## config.mk

```make
export PLATFORM = asap7
export DESIGN_NAME = ps2_host_tx_flat
export DESIGN_NICKNAME = d
export VERILOG_FILES = /design/src/rtl/ps2_pkg.sv /design/src/rtl/ps2_host_tx_if.sv /design/src/rtl/ps2_line_sync.sv /design/src/rtl/ps2_host_tx.sv /design/src/flat_wrapper.sv
export SDC_FILE = /design/constraint.sdc
export NUM_CORES = 1
export LEC_CHECK = 0
export BUFFER_PORTS_ARGS = -buffer_cell BUFx2_ASAP7_75t_R
export CAP_MARGIN = 5
export CORE_ASPECT_RATIO = 0.75
export CORE_MARGIN = 2
export CORE_UTILIZATION = 62
export CORNER = TC
export CTS_CLUSTER_SIZE = 24
export DETAILED_ROUTE_END_ITERATION = 6
export PLACE_DENSITY = 0.83
export SLEW_MARGIN = 20
export SYNTH_ARGS = -nofsm -noshare
export SYNTH_HDL_FRONTEND = slang
export SYNTH_SLANG_ARGS = --single-unit
```

## constraint.sdc

```tcl
# times in ps, capacitances in fF
create_clock -name sys_clk -period 430 [get_ports sys_clk]
set_clock_uncertainty 15 [all_clocks]
set_input_delay 64.5 -clock sys_clk [delete_from_list [all_inputs] [get_ports sys_clk]]
set_output_delay 64.5 -clock sys_clk [all_outputs]
set_load 1 [all_outputs]
```

## src/rtl/ps2_pkg.sv

```systemverilog
// Shared definitions for the PS/2 host transmitter and receiver:
// FSM states, error codes and the microsecond-to-cycle conversion.
package ps2_pkg;

  typedef enum logic [3:0] {
    IDLE,
    WAIT_RX,
    INHIBIT,
    REQ,
    SEND,
    ACK,
    WAIT_IDLE,
    DONE,
    ERR
  } ps2_tx_state_e;

  localparam logic [1:0] ERR_NONE    = 2'd0;
  localparam logic [1:0] ERR_TIMEOUT = 2'd1;
  localparam logic [1:0] ERR_NOACK   = 2'd2;

  function automatic int unsigned us_to_cycles(input int unsigned freq_hz,
                                               input int unsigned us);
    return (freq_hz / 1000000) * us;
  endfunction

endpackage

```

## src/rtl/ps2_host_tx_if.sv

```systemverilog
// Command/status handshake plus PS/2 pin signals of the host transmitter.
interface ps2_host_tx_if;
  logic [7:0] tx_data;
  logic       tx_we;
  logic       rx_idle;
  logic       ps2_clk_i;
  logic       ps2_data_i;
  logic       ps2_clk_oe;
  logic       ps2_data_oe;
  logic       tx_busy;
  logic       tx_done;
  logic       tx_err;
  logic [1:0] tx_err_code;

  modport master (
    output tx_data, tx_we, rx_idle, ps2_clk_i, ps2_data_i,
    input  ps2_clk_oe, ps2_data_oe, tx_busy, tx_done, tx_err, tx_err_code
  );

  modport slave (
    input  tx_data, tx_we, rx_idle, ps2_clk_i, ps2_data_i,
    output ps2_clk_oe, ps2_data_oe, tx_busy, tx_done, tx_err, tx_err_code
  );
endinterface

```

## src/rtl/ps2_line_sync.sv

```systemverilog
// Multi-stage synchroniser for the PS/2 clock and data pins with a
// falling-edge pulse on the synchronised clock.
module ps2_line_sync #(
  parameter int unsigned SYNC_STAGES = 2
) (
  input  logic clk_i,
  input  logic rst_i,
  input  logic ps2_clk_i,
  input  logic ps2_data_i,
  output logic sync_clk_o,
  output logic sync_data_o,
  output logic fe_o
);

  logic [SYNC_STAGES-1:0] clk_sync_q;
  logic [SYNC_STAGES-1:0] data_sync_q;
  logic                   clk_dly_q;

  // Reset to the idle-high line level so no false edge follows reset.
  always_ff @(posedge clk_i or posedge rst_i) begin
    if (rst_i) begin
      clk_sync_q  <= '1;
      data_sync_q <= '1;
      clk_dly_q   <= 1'b1;
    end else begin
      clk_sync_q  <= {clk_sync_q[SYNC_STAGES-2:0], ps2_clk_i};
      data_sync_q <= {data_sync_q[SYNC_STAGES-2:0], ps2_data_i};
      clk_dly_q   <= clk_sync_q[SYNC_STAGES-1];
    end
  end

  assign sync_clk_o  = clk_sync_q[SYNC_STAGES-1];
  assign sync_data_o = data_sync_q[SYNC_STAGES-1];
  assign fe_o        = clk_dly_q & ~clk_sync_q[SYNC_STAGES-1];

endmodule

```

## src/rtl/ps2_host_tx.sv

```systemverilog
// PS/2 host-to-device transmitter: request-to-send, 11-bit odd-parity
// frame, ACK check and watchdog, with registered open-drain enables.
module ps2_host_tx
  import ps2_pkg::*;
#(
  parameter int unsigned CLK_FREQ     = 50000000,
  parameter int unsigned INHIBIT_US   = 100,
  parameter int unsigned SETUP_CYCLES = 4,
  parameter int unsigned TIMEOUT_US   = 15000,
  parameter int unsigned SYNC_STAGES  = 2
) (
  input  logic          sys_clk,
  input  logic          sys_rst,
  ps2_host_tx_if.slave  bus
);

  localparam int unsigned INHIBIT_CYC = us_to_cycles(CLK_FREQ, INHIBIT_US);
  localparam int unsigned TIMEOUT_CYC = us_to_cycles(CLK_FREQ, TIMEOUT_US);
  localparam int unsigned INH_W   = $clog2(INHIBIT_CYC) + 1;
  localparam int unsigned SETUP_W = $clog2(SETUP_CYCLES) + 1;
  localparam int unsigned TO_W    = $clog2(TIMEOUT_CYC) + 1;

  ps2_tx_state_e      state_q, state_d;
  logic [INH_W-1:0]   inh_q, inh_d;
  logic [SETUP_W-1:0] setup_q, setup_d;
  logic [TO_W-1:0]    wd_q, wd_d, wd_dec;
  logic [3:0]         bit_q, bit_d;
  logic [7:0]         data_q, data_d;
  logic               par_q, par_d;
  logic [1:0]         code_q, code_d;
  logic               clk_oe_q, clk_oe_d;
  logic               data_oe_q, data_oe_d;
  logic               busy_q, busy_d;
  logic               done_q, done_d;
  logic               err_q, err_d;
  logic               frame_bit;

  logic sync_clk, sync_data, fe;

  ps2_line_sync #(.SYNC_STAGES(SYNC_STAGES)) u_sync (
    .clk_i       (sys_clk),
    .rst_i       (sys_rst),
    .ps2_clk_i   (bus.ps2_clk_i),
    .ps2_data_i  (bus.ps2_data_i),
    .sync_clk_o  (sync_clk),
    .sync_data_o (sync_data),
    .fe_o        (fe)
  );

  always_comb begin
    if (bit_q < 4'd8)       frame_bit = data_q[bit_q[2:0]];
    else if (bit_q == 4'd8) frame_bit = par_q;
    else                    frame_bit = 1'b1;
  end

  assign wd_dec = wd_q - TO_W'(1);

  always_comb begin
    state_d   = state_q;
    inh_d     = inh_q;
    setup_d   = setup_q;
    wd_d      = wd_q;
    bit_d     = bit_q;
    data_d    = data_q;
    par_d     = par_q;
    code_d    = code_q;
    data_oe_d = data_oe_q;

    unique case (state_q)
      IDLE: begin
        data_oe_d = 1'b0;
        if (bus.tx_we) begin
          data_d  = bus.tx_data;
          par_d   = ~^bus.tx_data;
          code_d  = ERR_NONE;
          state_d = WAIT_RX;
        end
      end
      WAIT_RX: begin
        inh_d = '0;
        if (bus.rx_idle) state_d = INHIBIT;
      end
      INHIBIT: begin
        if (inh_q == INH_W'(INHIBIT_CYC - 1)) begin
          inh_d     = '0;
          setup_d   = '0;
          data_oe_d = 1'b1;
          state_d   = REQ;
        end else begin
          inh_d = inh_q + INH_W'(1);
        end
      end
      REQ: begin
        data_oe_d = 1'b1;
        if (setup_q == SETUP_W'(SETUP_CYCLES - 1)) begin
          setup_d = '0;
          wd_d    = TO_W'(TIMEOUT_CYC);
          bit_d   = '0;
          state_d = SEND;
        end else begin
          setup_d = setup_q + SETUP_W'(1);
        end
      end
      SEND, ACK, WAIT_IDLE: begin
        wd_d = wd_dec;
        // Watchdog expiry wins over a falling edge in the same cycle.
        if (wd_dec == '0) begin
          code_d    = ERR_TIMEOUT;
          data_oe_d = 1'b0;
          state_d   = ERR;
        end else if (state_q == SEND) begin
          if (fe) begin
            if (bit_q == 4'd10) begin
              data_oe_d = 1'b0;
              state_d   = ACK;
            end else begin
              data_oe_d = ~frame_bit;
              bit_d     = bit_q + 4'd1;
            end
          end
        end else if (state_q == ACK) begin
          if (fe) begin
            if (!sync_data) begin
              state_d = WAIT_IDLE;
            end else begin
              code_d  = ERR_NOACK;
              state_d = ERR;
            end
          end
        end else begin
          if (sync_clk && sync_data) state_d = DONE;
        end
      end
      DONE: state_d = IDLE;
      ERR: begin
        data_oe_d = 1'b0;
        state_d   = IDLE;
      end
      default: begin
        data_oe_d = 1'b0;
        state_d   = IDLE;
      end
    endcase

    clk_oe_d = (state_d == INHIBIT) || (state_d == REQ);
    busy_d   = (state_d != IDLE) && (state_d != DONE) && (state_d != ERR);
    done_d   = (state_d == DONE);
    err_d    = (state_d == ERR);
  end

  always_ff @(posedge sys_clk or posedge sys_rst) begin
    if (sys_rst) begin
      state_q   <= IDLE;
      inh_q     <= '0;
      setup_q   <= '0;
      wd_q      <= '0;
      bit_q     <= '0;
      data_q    <= '0;
      par_q     <= 1'b0;
      code_q    <= ERR_NONE;
      clk_oe_q  <= 1'b0;
      data_oe_q <= 1'b0;
      busy_q    <= 1'b0;
      done_q    <= 1'b0;
      err_q     <= 1'b0;
    end else begin
      state_q   <= state_d;
      inh_q     <= inh_d;
      setup_q   <= setup_d;
      wd_q      <= wd_d;
      bit_q     <= bit_d;
      data_q    <= data_d;
      par_q     <= par_d;
      code_q    <= code_d;
      clk_oe_q  <= clk_oe_d;
      data_oe_q <= data_oe_d;
      busy_q    <= busy_d;
      done_q    <= done_d;
      err_q     <= err_d;
    end
  end

  assign bus.ps2_clk_oe  = clk_oe_q;
  assign bus.ps2_data_oe = data_oe_q;
  assign bus.tx_busy     = busy_q;
  assign bus.tx_done     = done_q;
  assign bus.tx_err      = err_q;
  assign bus.tx_err_code = code_q;

endmodule

```

## src/flat_wrapper.sv

```systemverilog
// flat-port wrapper written by rule: the top's interface ports become plain ports
module ps2_host_tx_flat import ps2_pkg::*;
#(
  parameter int unsigned CLK_FREQ     = 50000000,
  parameter int unsigned INHIBIT_US   = 100,
  parameter int unsigned SETUP_CYCLES = 4,
  parameter int unsigned TIMEOUT_US   = 15000,
  parameter int unsigned SYNC_STAGES  = 2
)
  (sys_clk, sys_rst, bus_tx_data, bus_tx_we, bus_rx_idle, bus_ps2_clk_i, bus_ps2_data_i, bus_ps2_clk_oe, bus_ps2_data_oe, bus_tx_busy, bus_tx_done, bus_tx_err, bus_tx_err_code);
  ps2_host_tx_if bus_i ();
  input  logic sys_clk;
  input  logic sys_rst;
  input wire logic [$bits(bus_i.tx_data)-1:0] bus_tx_data;
  input wire logic [$bits(bus_i.tx_we)-1:0] bus_tx_we;
  input wire logic [$bits(bus_i.rx_idle)-1:0] bus_rx_idle;
  input wire logic [$bits(bus_i.ps2_clk_i)-1:0] bus_ps2_clk_i;
  input wire logic [$bits(bus_i.ps2_data_i)-1:0] bus_ps2_data_i;
  output wire logic [$bits(bus_i.ps2_clk_oe)-1:0] bus_ps2_clk_oe;
  output wire logic [$bits(bus_i.ps2_data_oe)-1:0] bus_ps2_data_oe;
  output wire logic [$bits(bus_i.tx_busy)-1:0] bus_tx_busy;
  output wire logic [$bits(bus_i.tx_done)-1:0] bus_tx_done;
  output wire logic [$bits(bus_i.tx_err)-1:0] bus_tx_err;
  output wire logic [$bits(bus_i.tx_err_code)-1:0] bus_tx_err_code;
  assign bus_i.tx_data = bus_tx_data;
  assign bus_i.tx_we = bus_tx_we;
  assign bus_i.rx_idle = bus_rx_idle;
  assign bus_i.ps2_clk_i = bus_ps2_clk_i;
  assign bus_i.ps2_data_i = bus_ps2_data_i;
  assign bus_ps2_clk_oe = bus_i.ps2_clk_oe;
  assign bus_ps2_data_oe = bus_i.ps2_data_oe;
  assign bus_tx_busy = bus_i.tx_busy;
  assign bus_tx_done = bus_i.tx_done;
  assign bus_tx_err = bus_i.tx_err;
  assign bus_tx_err_code = bus_i.tx_err_code;
  ps2_host_tx #(.CLK_FREQ(CLK_FREQ), .INHIBIT_US(INHIBIT_US), .SETUP_CYCLES(SETUP_CYCLES), .TIMEOUT_US(TIMEOUT_US), .SYNC_STAGES(SYNC_STAGES)) u_core (.sys_clk(sys_clk), .sys_rst(sys_rst), .bus(bus_i));
endmodule
```

# == Word-level counts from Yosys, hierarchy flattened ==
# Index checks and enable logic that the tools add are counted.
# Widths: inputs -> output; s select.
# totals
ff_bits,67
input_bits,14
out_inout_bits,7
elab_cells,118
# classes
addsub,4
magnitude_cmp,2
n_eq_ne,29
n_mux,43
n_bitwise,4
reduce_logical,20
# op_table
cell,count
$mux 4,17
$pmux 21 s2,1
$pmux 14 s2,1
$logic_not 21->1,1
$mux 21,1
$sub 21x1->21 const B,1
$eq 4x3->1 const B,5
$pmux 4 s5,1
$eq 4x2->1 const B,4
$add 14x1->14 const B,1
$eq 14x13->1 const B,1
$mux 14,1
$eq 4x4->1 const B,3
$mux 2,6
$reduce_and 6->1,2
$ne 3x1->1 const B,3
$mux 1,8
$ne 2x1->1 const B,4
$pmux 4 s2,1
$reduce_bool 2->1,4
$reduce_xnor 8->1,1
$mux 3,2
$ne 2x2->1 const B,3
$ne 3x2->1 const B,2
other kinds (22),28

# == Logic depth before layout (Yosys ltp) ==
# Gate-level depths: netlist of run 1.
# depth
word_depth,10
depth_mapped,9
depth_no_buf,7

# == By module ==
# A second synthesis of run 1 with hierarchy kept.
# hier_totals
hier_cells,422
hier_area_um2,59.020
# modules_own_cells
module,instances,cells_each,area_per_inst_um2,seq_area_each_um2
ps2_host_tx,1,410,56.672,23.124
ps2_line_sync,1,12,2.347,1.895

# == Least setup slack after synthesis of run 1 ==
# No wires, ideal clock.
# synth_path
path_kind,reg-to-reg
from,register u_core.wd_q[12]
to,register u_core.bit_q[1]
arrival_time_ps,375.5
slack_ps,30.8
path_stages_with_launch,8
path_buffers,0
synth_period_minus_slack_ps,399.2
path_cell_list,DFFASRHQNx1 AND5x1 AND5x2 XNOR2x2 OR5x1 OR5x1 AND5x1 OR3x2
# synth_via
elab_chain_len,4
# synth_lines
element,line_no,rtl
from (decl),ps2_host_tx.sv:26,"logic [TO_W-1:0] wd_q, wd_d, wd_dec;"
from (signal assigned),ps2_host_tx.sv:170,wd_q <= wd_d;
$sub 21x1->21,ps2_host_tx.sv:56,assign wd_dec = wd_q - TO_W'(1);
$logic_not 21->1,ps2_host_tx.sv:107,if (wd_dec == '0) begin
$ne 2x2->1 (no line),n/a,
$reduce_and 6->1 (no line),n/a,
to (signal assigned),ps2_host_tx.sv:171,bit_q <= bit_d;
to (decl),ps2_host_tx.sv:27,"logic [3:0] bit_q, bit_d;"
# No other way between the ends.
# A chain may end at the register's enable or synchronous reset.

# == Final worst setup path of run 1 ==
# layout_path
from,register u_core.wd_q[6]
to,register u_core.bit_q[1]
# Same word-level chain as after synthesis.

==> results of run 1 <==
==> area by class of cell <==
class                           instances  area (um^2)  share of cell area, %
Timing Repair Buffer                   34         2.65                   3.85
Tap cell                               62         1.81                   2.62
Clock buffer                           16         1.92                   2.79
Multi-Input combinational cell        302         32.8                   47.5
Sequential cell                        66         25.0                   36.3
Inverter                               43         1.90                   2.75
Tie cell                               66         2.89                   4.19
==> worst paths after layout <==
kind	startpoint	endpoint	slack (ps)
max	u_core.wd_q[6]	u_core.bit_q[1]	13
min	bus_ps2_clk_i	u_core.u_sync.clk_sync_q[0]	4
max reg2reg	u_core.wd_q[6]	u_core.bit_q[1]	13
min reg2reg	u_core.u_sync.data_sync_q[0]	u_core.u_sync.data_sync_q[1]	32
max in group asynchronous	sys_rst	u_core.wd_q[0]	258
min in group asynchronous	sys_rst	u_core.inh_q[9]	24
==> repair_timing <==
item | CTS | global route
endpoints found under the hold margin | 2 | 0
hold buffers | 2 | 0
endpoints found under the setup margin | 0 | 0
==> sequential cells by signal, indices dropped and copies added, names as in the netlist <==
signal,flops
u_core.u_sync.clk_dly_q,1
u_core.bus.tx_busy,1
u_core.bit_q,4
u_core.bus.tx_err_code,2
u_core.wd_q,21
u_core.inh_q,14
u_core.u_sync.clk_sync_q,2
u_core.bus.ps2_clk_oe,1
u_core.setup_q,3
u_core.par_q,1
u_core.u_sync.data_sync_q,2
u_core.bus.ps2_data_oe,1
u_core.state_q,3
u_core.bus.tx_done,1
u_core.bus.tx_err,1
u_core.data_q,8
==> cell usage after synthesis, drive strengths merged (11+ instances only) <==
library cell	count
NOR2	20
AND2	23
AND3	23
AND5	13
DFFASRHQN	66
AND4	20
NAND2	33
OR3	24
OA211	11
INV	43
XNOR2	15
OAI21	17
BUF	20
AO21	30
OA21	23
==> per-layer routing <==
layer / track usage, % / vias to the layer above / routed length (um)
M7: 0 / - / 0
M5: 1.34 / 0 / 15
M3: 13.0 / 280 / 520
M1: - / 1630 / -
M6: 0 / 0 / 0
M2: 18.3 / 2382 / 447
M4: 2.55 / 20 / 143
==> critical path: stages (launching register included) <==
cell,delay [ps]
DFFASRHQNx1,88
AND5x2,46
AND5x2,45
XNOR2x2,37
OR5x1,47
OR5x1,63
AND5x1,35
OR3x2,33
==> metrics by stage <==
| stage | instance area (um^2) | power, W | setup slack, ps |
|---|---|---|---|
| 6_report | 68.9 | 0.000730 | 13.2 |
| 5_1_grt | 68.9 | 0.000759 | 5.31 |
| 4_1_cts | 68.9 | 0.000730 | 15.7 |
| 3_5_place_dp | 66.9 | 0.000588 | 19.1 |
| 3_3_place_gp | 66.9 | 0.000583 | 24.2 |
| 2_1_floorplan | 64.2 | 0.000556 | 30.8 |
==> power by group <==
part	leakage, nW	internal (W)	switching, W
logic	36.8	0.000155	0.000166
registers	11.2	0.000212	0.0000532
clock network	2.44	0.0000810	0.0000630
==> cell families after synthesis <==
| group | count (synthesis) |
|---|---|
| simple gates | 174 |
| compound gates | 104 |
| flops | 66 |
| buf+inv | 63 |
| xor+xnor | 24 |
| other cells | 1 |
==> metrics.txt, run 1 <==
Clock transition at path regs=22 ps; Die W=15.5 um; Core Region=95.4 um^2; post-synthesis simple-gate area fraction=28.3%; First DRT Iteration DRCs=95; CTS tree=built; Hold Path Class=input pin to register; area share of xor/xnor cells in the synthesized design=6.32%; H-tree depth=3; Worst EP required=472 ps; antenna-violating nets left=0; largest net degree at the start of global routing=44; Routability Congestion=0.574; Sum Neg Setup Slack=0 ps; CTS buffer count=9; Mapped Cells=432; CP Launch Type=register; post-cts sizing count=0; Mean Syn Cell Area=0.142 um^2; Hold WS=4.38 ps; overflow left after global routing=0; P_leak=50.4 nW; GRT Util Overall=7.18%; crit end category=register; main combinational cell family by area after synthesis=simple AND/OR/NAND/NOR gates; routed len/inst=1.91 um; cell taking the most area after synthesis=DFFASRHQNx1; DRC=0; Nets=536; area share of fa/ha/maj cells after synthesis=0%; Final Util=72.3%; vias in the first global route=3852; PwrDens=10600 nW/um^2; non-filler cells, final=589; postcts setup bufs=0; Worst-Margin Slew=199 ps; Max clock buf depth=2; Max Slew Vio Count=0; Fmax=2400 MHz; commonest non-fill, non-tap cells in the layout=DFFASRHQNx1 (66), TIEHIx1 (66), INVx1 (42); Skew-Pair Late Insertion Delay=62 ps; diodes inserted=0; I/O pin count=21; register area share after synthesis=40.8%; Final setup viols=0; leading post-synthesis cells by cell area=DFFASRHQNx1 (41%), NAND2x1 (4.7%), AO21x1 (4.3%); period utilization=96.9%; Worst R2R Path Depth=7; synthesized flop and latch total=66; Vias per Instance=7.32; Post-Route WL=1.13 mm; starting density of the core=64.4%; Placed Cells incl. Taps=571; fillcell total=512; Post-Syn Area=61.4 um^2; area grow syn2layout=12.3%; die height=12.6 um; CP Class=register to register; Ys Warns=1; Max-Cap Viols=0; top cell type's share of synthesized area=40.8%; compound-cell area share of the yosys netlist=18.7%; Vias=4312; status=completed; endpoints failing hold=0; fraction of layout cells with a size suffix above 1=28.7%; Clock Sinks=66; RSZ-0062 raised after global routing=no; Cell variety after synth=38; Port Buffers=20; first-pass GRT wire length=1.90 mm; die area=195 um^2; WHS Path Cells=2; peak supply drop=3.07 mV; crit path max fanout=8; # rows=31; Final HPWL DP=836 um; final worst path period need=417 ps; Slew headroom=37.7%; Async SR Flop Fraction=100%; CTS root buf=BUFx4; DR pass1 iterations=4; Main synth FF type=DFFASRHQNx1; Data arrival, critical path=459 ps
No activity file was read; power rests on OpenSTA's default activity.
==> inputs of run 2 (changes only) <==
--- a/config.mk
+++ b/config.mk
@@ -7,7 +7,7 @@
 export LEC_CHECK = 0
 export BUFFER_PORTS_ARGS = -buffer_cell BUFx2_ASAP7_75t_R
 export CAP_MARGIN = 5
-export CORE_ASPECT_RATIO = 0.75
+export CORE_ASPECT_RATIO = 1.1
 export CORE_MARGIN = 2
 export CORE_UTILIZATION = 62
 export CORNER = TC
==> metrics.txt, run 2 (same netlist as run 1, synthesis figures left out) <==
status=completed (unchanged); endpoints failing hold=0 (unchanged); Hold Path Class=input pin to asynchronous set/reset pin (was input pin to register); final instance area=69.7 um^2 (was 68.9 um^2); Clock Sinks=66 (unchanged); Max-Cap Viols=0 (unchanged); RSZ-0062 raised after global routing=no (unchanged); peak supply drop=4.44 mV (was 3.07 mV); die height=14.4 um (was 12.6 um); area grow syn2layout=13.5% (was 12.3%); H-tree depth=3 (unchanged); fraction of layout cells with a size suffix above 1=30.0% (was 28.7%); I/O pin count=21 (unchanged); # rows=38 (was 31); Fmax=2410 MHz (was 2400 MHz); Vias per Instance=7.19 (was 7.32); Slew headroom=56.8% (was 37.7%); Worst-Margin Slew=138 ps (was 199 ps); Post-Route WL=1.15 mm (was 1.13 mm); crit end category=register (unchanged); Largest register FFs=21 (unchanged); Sum Neg Setup Slack=0 ps (unchanged); commonest non-fill, non-tap cells in the layout=DFFASRHQNx1 (66), TIEHIx1 (66), BUFx2 (43) (was DFFASRHQNx1 (66), TIEHIx1 (66), INVx1 (42)); crit path max fanout=7 (was 8); First DRT Iteration DRCs=135 (was 95); Routability Congestion=0.605 (was 0.574); CP Class=register to register (unchanged); Skew-Pair Late Insertion Delay=65 ps (was 62 ps); Vias=4410 (was 4312); antenna-violating nets left=0 (unchanged); top flop regs=u_core.wd_q x21, u_core.inh_q x14, u_core.data_q x8 (unchanged); CTS buffer count=9 (unchanged); largest net degree at the start of global routing=40 (was 44); CP Launch Type=register (unchanged); Tot Pwr=0.000705 W (was 0.000730 W); Data arrival, critical path=461 ps (was 459 ps); Max Slew Vio Count=0 (unchanged); DP Area=67.3 um^2 (was 66.9 um^2); vias in the first global route=4062 (was 3852); diodes inserted=0 (unchanged); DRC=0 (unchanged); Die W=13.5 um (was 15.5 um); CTS tree=built (unchanged); Worst EP required=475 ps (was 472 ps); GRT Util Overall=7.26% (was 7.18%); period utilization=96.7% (was 96.9%); Clock transition at path regs=34 ps (was 22 ps); Nets=546 (was 536); first-pass GRT wire length=1.89 mm (was 1.90 mm); overflow left after global routing=0 (unchanged); Core Region=96.4 um^2 (was 95.4 um^2); P_leak=50.4 nW (about the same); CTS root buf=BUFx2 (was BUFx4); PwrDens=10100 nW/um^2 (was 10600 nW/um^2); die area=195 um^2 (about the same); DR pass1 iterations=4 (unchanged); Top reg by flops=u_core.wd_q (unchanged); Final setup viols=0 (unchanged); Max clock buf depth=2 (unchanged); Port Buffers=20 (unchanged); Final HPWL DP=850 um (was 836 um); final worst path period need=416 ps (was 417 ps); routed len/inst=1.87 um (was 1.91 um); starting density of the core=63.7% (was 64.4%)
## run 2: changes by cell type in the layout (fill, tap and decap cells not counted)
cell,before,now
BUFx4,9,0
BUFx3,12,11
BUFx6f,0,1
BUFx2,25,43
INVx3,0,2
BUFx8,1,0
BUFx10,3,2
INVx5,0,1
## run 2: final cells by class
class	instances	area [um^2]
Clock buffer	13	1.21
Clock inverter	3	0.248
Fill cell	510	26.7
Inverter	43	1.90
Multi-Input combinational cell	302	32.8
Sequential cell	66	25.0
Tap cell	76	2.22
Tie cell	66	2.89
Timing Repair Buffer	44	3.44
## run 2: worst paths after layout
check | startpoint | to | slack (ps) | cells after the start
max | u_core.wd_q[2] | u_core.bit_q[1] | 14 | 7
min | sys_rst | u_core.inh_q[4] | 7 | 2
max reg2reg | u_core.wd_q[2] | u_core.bit_q[1] | 14 | 7
min reg2reg | u_core.u_sync.data_sync_q[0] | u_core.u_sync.data_sync_q[1] | 30 | 1
max in group asynchronous | sys_rst | u_core.wd_q[11] | 297 | 3
min in group sys_clk | bus_rx_idle | u_core.bus.ps2_clk_oe | 8 | 3
## run 2: critical path, stage by stage (launching register included)
cell,delay (ps)
DFFASRHQNx1,80
AND4x2,55
AND5x2,47
XNOR2x2,37
OR5x1,46
OR5x1,62
AND5x1,35
OR3x2,33
## run 2: repair_timing
action / CTS / global route
hold buffers: 4 / 8
setup buffers: 0 / 0
hold endpoints to repair: 2 / 8
resized for setup: 0 / 0
## run 2: routing by layer
metal / routed length [um] / GRT usage [%] / vias up
M1: - / - / 1649
M2: 372 / 14.9 / 2460
M3: 641 / 16.3 / 271
M4: 95 / 1.20 / 30
M5: 36 / 2.71 / 0
M6: 0 / 0 / 0
M7: 0 / 0 / -
## run 2: where the power goes
group	switching (W)	internal, W
combinational	0.000167	0.000157
sequential	0.0000560	0.000211
clock	0.0000658	0.0000481
## run 2: metrics by stage
step | cells | utilization [%] | setup slack, ps | hold slack (ps)
3_5_place_dp | 585 | 69.9 | 23.2 | 33.6
6_report | 613 | 72.3 | 14.2 | 7.04
3_3_place_gp | 585 | 69.9 | 26.3 | 31.9
5_1_grt | 613 | 72.3 | 5.57 | 4.31
2_1_floorplan | 497 | - | 30.8 | 31.6
4_1_cts | 605 | 71.7 | 15.5 | 1.14
==> inputs of run 3 (changes only) <==
--- a/config.mk
+++ b/config.mk
@@ -5,15 +5,17 @@
 export SDC_FILE = /design/constraint.sdc
 export NUM_CORES = 1
 export LEC_CHECK = 0
+export ABC_AREA = 1
 export BUFFER_PORTS_ARGS = -buffer_cell BUFx2_ASAP7_75t_R
 export CAP_MARGIN = 5
 export CORE_ASPECT_RATIO = 1.1
 export CORE_MARGIN = 2
-export CORE_UTILIZATION = 62
+export CORE_UTILIZATION = 35
 export CORNER = TC
+export CTS_BUF_LIST = BUFx2_ASAP7_75t_R BUFx4_ASAP7_75t_R BUFx8_ASAP7_75t_R
 export CTS_CLUSTER_SIZE = 24
 export DETAILED_ROUTE_END_ITERATION = 6
-export PLACE_DENSITY = 0.83
+export PLACE_DENSITY = 0.54
 export SLEW_MARGIN = 20
 export SYNTH_ARGS = -nofsm -noshare
 export SYNTH_HDL_FRONTEND = slang
==> metrics.txt, run 3 <==
overflow left after global routing=0 (unchanged); Post-Syn Area=58.1 um^2 (was 61.4 um^2); PwrDens=10300 nW/um^2 (was 10100 nW/um^2); final instance area=68.0 um^2 (was 69.7 um^2); crit path max fanout=7 (unchanged); Final setup viols=0 (unchanged); P_int=0.000399 W (was 0.000416 W); Max-Cap Viols=0 (unchanged); top cell type's share of synthesized area=43.1% (was 40.8%); largest net degree at the start of global routing=33 (was 40); Post-synth top cells=INVx1 (69), DFFASRHQNx1 (66), NAND2x1 (42), NOR2x1 (42), AO21x1 (26) (was DFFASRHQNx1 (66), INVx1 (43), NAND2x1 (33)); vias in the first global route=3661 (was 4062); Mean Syn Cell Area=0.141 um^2 (was 0.142 um^2); Clock transition at path regs=22 ps (was 34 ps); Final HPWL DP=844 um (was 850 um); Worst-Margin Slew=156 ps (was 138 ps); Worst path max stage delay=80 ps (about the same); commonest non-fill, non-tap cell in the layout=INVx1; Ys Warns=1 (unchanged); Cell variety after synth=29 (was 38); GRT Util Overall=4.94% (was 7.26%); Async SR Flop Fraction=100% (unchanged); first-pass GRT wire length=1.81 mm (was 1.89 mm); Largest register FFs=21 (unchanged); DR pass1 iterations=4 (unchanged); RSZ-0062 raised after global routing=no (unchanged); antenna-violating nets left=0 (unchanged); Slew headroom=51.1% (was 56.8%); clock share of power=16.9% (was 16.2%); Nets=536 (was 546); fraction of layout cells with a size suffix above 1=22.6% (was 30.0%); area grow syn2layout=17.1% (was 13.5%); Hold Path Class=input pin to register (was input pin to asynchronous set/reset pin); Die W=16.3 um (was 13.5 um); Logic pwr share=47.8% (was 46.0%); Main synth FF type=DFFASRHQNx1 (unchanged); Switching Share=43.0% (was 41.0%); cell taking the most area after synthesis=DFFASRHQNx1 (unchanged); Vias per Instance=6.20 (was 7.19); fillcell total=815 (was 510); DRC=0 (unchanged); P_leak=45.8 nW (was 50.4 nW); Worst EP required=458 ps (was 475 ps); most common cell in the netlist=INVx1 (was DFFASRHQNx1); Post-Route WL=1.09 mm (was 1.15 mm); Port Buffers=20 (unchanged); Placed Cells incl. Taps=605 (was 585); Hold WS=7.16 ps (was 7.04 ps); # rows=49 (was 38); register area share after synthesis=43.1% (was 40.8%); Max clock buf depth=2 (unchanged); routed len/inst=1.74 um (was 1.87 um); Max Slew Vio Count=0 (unchanged); CTS Hold Buffers Added=3 (was 4); crit-path cells=NAND2x2 > NOR2x2 > NAND2x2 > NOR3x1 > NAND2x1 > XNOR2x2 > NAND3x1 > OAI21x1 > OR3x1 > OAI21x1 (was AND4x2 > AND5x2 > XNOR2x2 > OR5x1 > OR5x1 > AND5x1 > OR3x2); final worst path period need=410 ps (was 416 ps); non-filler cells, final=625 (was 613); I/O pin count=21 (unchanged); Seq pwr share=35.3% (was 37.8%); leading post-synthesis cells by cell area=DFFASRHQNx1 (43%), NAND2x1 (6.3%), NOR2x1 (6.3%) (was DFFASRHQNx1 (41%), NAND2x1 (4.7%), AO21x1 (4.3%)); postcts setup bufs=0 (unchanged); top flop regs=u_core.wd_q x21, u_core.inh_q x14, u_core.data_q x8 (unchanged); H-tree depth=3 (unchanged); Fmax=2440 MHz (was 2410 MHz); CTS root buf=BUFx4 (was BUFx2); starting density of the core=36.0% (was 63.7%); Worst path slowest cell=DFFASRHQNx1 (unchanged); CTS tree=built (unchanged); commonest non-fill, non-tap cells in the layout=INVx1 (68), DFFASRHQNx1 (66), TIEHIx1 (66) (was DFFASRHQNx1 (66), TIEHIx1 (66), BUFx2 (43)); Core Region=161 um^2 (was 96.4 um^2); peak supply drop=2.70 mV (was 4.44 mV); Routability Congestion=0.544 (was 0.605); crit end category=register (unchanged); Mapped Cells=412 (was 432); die height=17.5 um (was 14.4 um); CTS buffer count=9 (unchanged); Clock Sinks=66 (unchanged); DP Area=66.2 um^2 (was 67.3 um^2); post-cts sizing count=0 (unchanged); status=completed (unchanged); Skew-Pair Late Insertion Delay=63 ps (was 65 ps); CP Launch Type=register (unchanged); Top reg by flops=u_core.wd_q (unchanged); First DRT Iteration DRCs=65 (was 135); die area=285 um^2 (was 195 um^2); CP Class=register to register (unchanged); synthesized flop and latch total=66 (unchanged); diodes inserted=0 (unchanged); Vias=3876 (was 4410); Net Sw Power=0.000301 W (was 0.000289 W); period utilization=95.4% (was 96.7%); endpoints failing hold=0 (unchanged); Data arrival, critical path=438 ps (was 461 ps); Sum Neg Setup Slack=0 ps (unchanged)
-- run 3: changes by cell type after synthesis, moves of 6 or more --
cell / previous run / this run
AND5x1: 7 / 0
AND5x2: 6 / 0
NAND2x1: 33 / 42
BUFx2: 16 / 6
AND4x1: 17 / 3
OA21x2: 23 / 5
AOI22x1: 2 / 12
NOR2x1: 20 / 42
XOR2x2: 7 / 20
OR3x1: 23 / 13
INVx1: 43 / 69
AND3x1: 22 / 10
XNOR2x2: 15 / 4
OA211x2: 11 / 5
-- run 3: layout make-up --
cell class                      count  area (um^2)  share of cell area (%)
Timing Repair Buffer               40         3.15                    4.63
Multi-Input combinational cell    270         29.5                    43.4
Sequential cell                    66         25.0                    36.8
Tie cell                           66         2.89                    4.25
Clock inverter                      5        0.350                   0.515
Clock buffer                       11         1.17                    1.72
Inverter                           69         3.03                    4.46
Tap cell                           98         2.86                    4.20
-- run 3: worst paths after layout --
check	slack [ps]	cells past startpoint	to	startpoint
max	20	10	u_core.bit_q[0]	u_core.wd_q[3]
min in group asynchronous	12	2	u_core.inh_q[13]	sys_rst
max reg2reg	20	10	u_core.bit_q[0]	u_core.wd_q[3]
max in group asynchronous	273	3	u_core.inh_q[3]	sys_rst
min reg2reg	29	1	u_core.u_sync.data_sync_q[1]	u_core.u_sync.data_sync_q[0]
min	7	2	u_core.data_q[4]	bus_tx_data[4]
-- run 3: critical path, delay by kind of cell (launching register included) --
family           cells  cell delay, ps
flip-flops           1              80
AND/OR/NAND/NOR      7             202
XOR/XNOR             1              41
AO/OA/AOI/OAI        2              48
-- run 3: power by group through the flow --
stage               clock network [W]  registers (W)  logic (W)
floorplan                           0       0.000254   0.000277
global placement                    0       0.000251   0.000335
detailed placement                  0       0.000252   0.000336
CTS                          0.000122       0.000248   0.000338
global route                 0.000128       0.000250   0.000355
finish                       0.000118       0.000247   0.000334
-- run 3: through the flow --
stage / worst slack (ps) / power (W) / utilization, %
3_5_place_dp: 16.3 / 0.000588 / 41.0
4_1_cts: 18.3 / 0.000707 / 42.1
2_1_floorplan: 22.4 / 0.000531 / -
6_report: 19.9 / 0.000700 / 42.1
3_3_place_gp: 23.7 / 0.000587 / 41.0
5_1_grt: 2.36 / 0.000734 / 42.1
-- run 3: cells by family (layout without fill, tap and decap cells) --
family / count (synthesis) / after routing / share of synthesized area [%]
buffers and inverters: 75 / 125 / 5.95
AND/OR/NAND/NOR: 151 / 151 / 25.0
AO/OA/AOI/OAI: 95 / 95 / 19.3
flip-flops: 66 / 66 / 43.1
other: 1 / 66 / 0.0753
XOR/XNOR: 24 / 24 / 6.63
-- run 3: per-layer routing --
metal	wire length, um	track usage (%)	part of all wire [%]
M3	548	9.83	50
M5	25	1.77	2.3
M6	0	0	0
M2	459	11.3	42
M4	53	1.13	4.9
M7	0	0	0
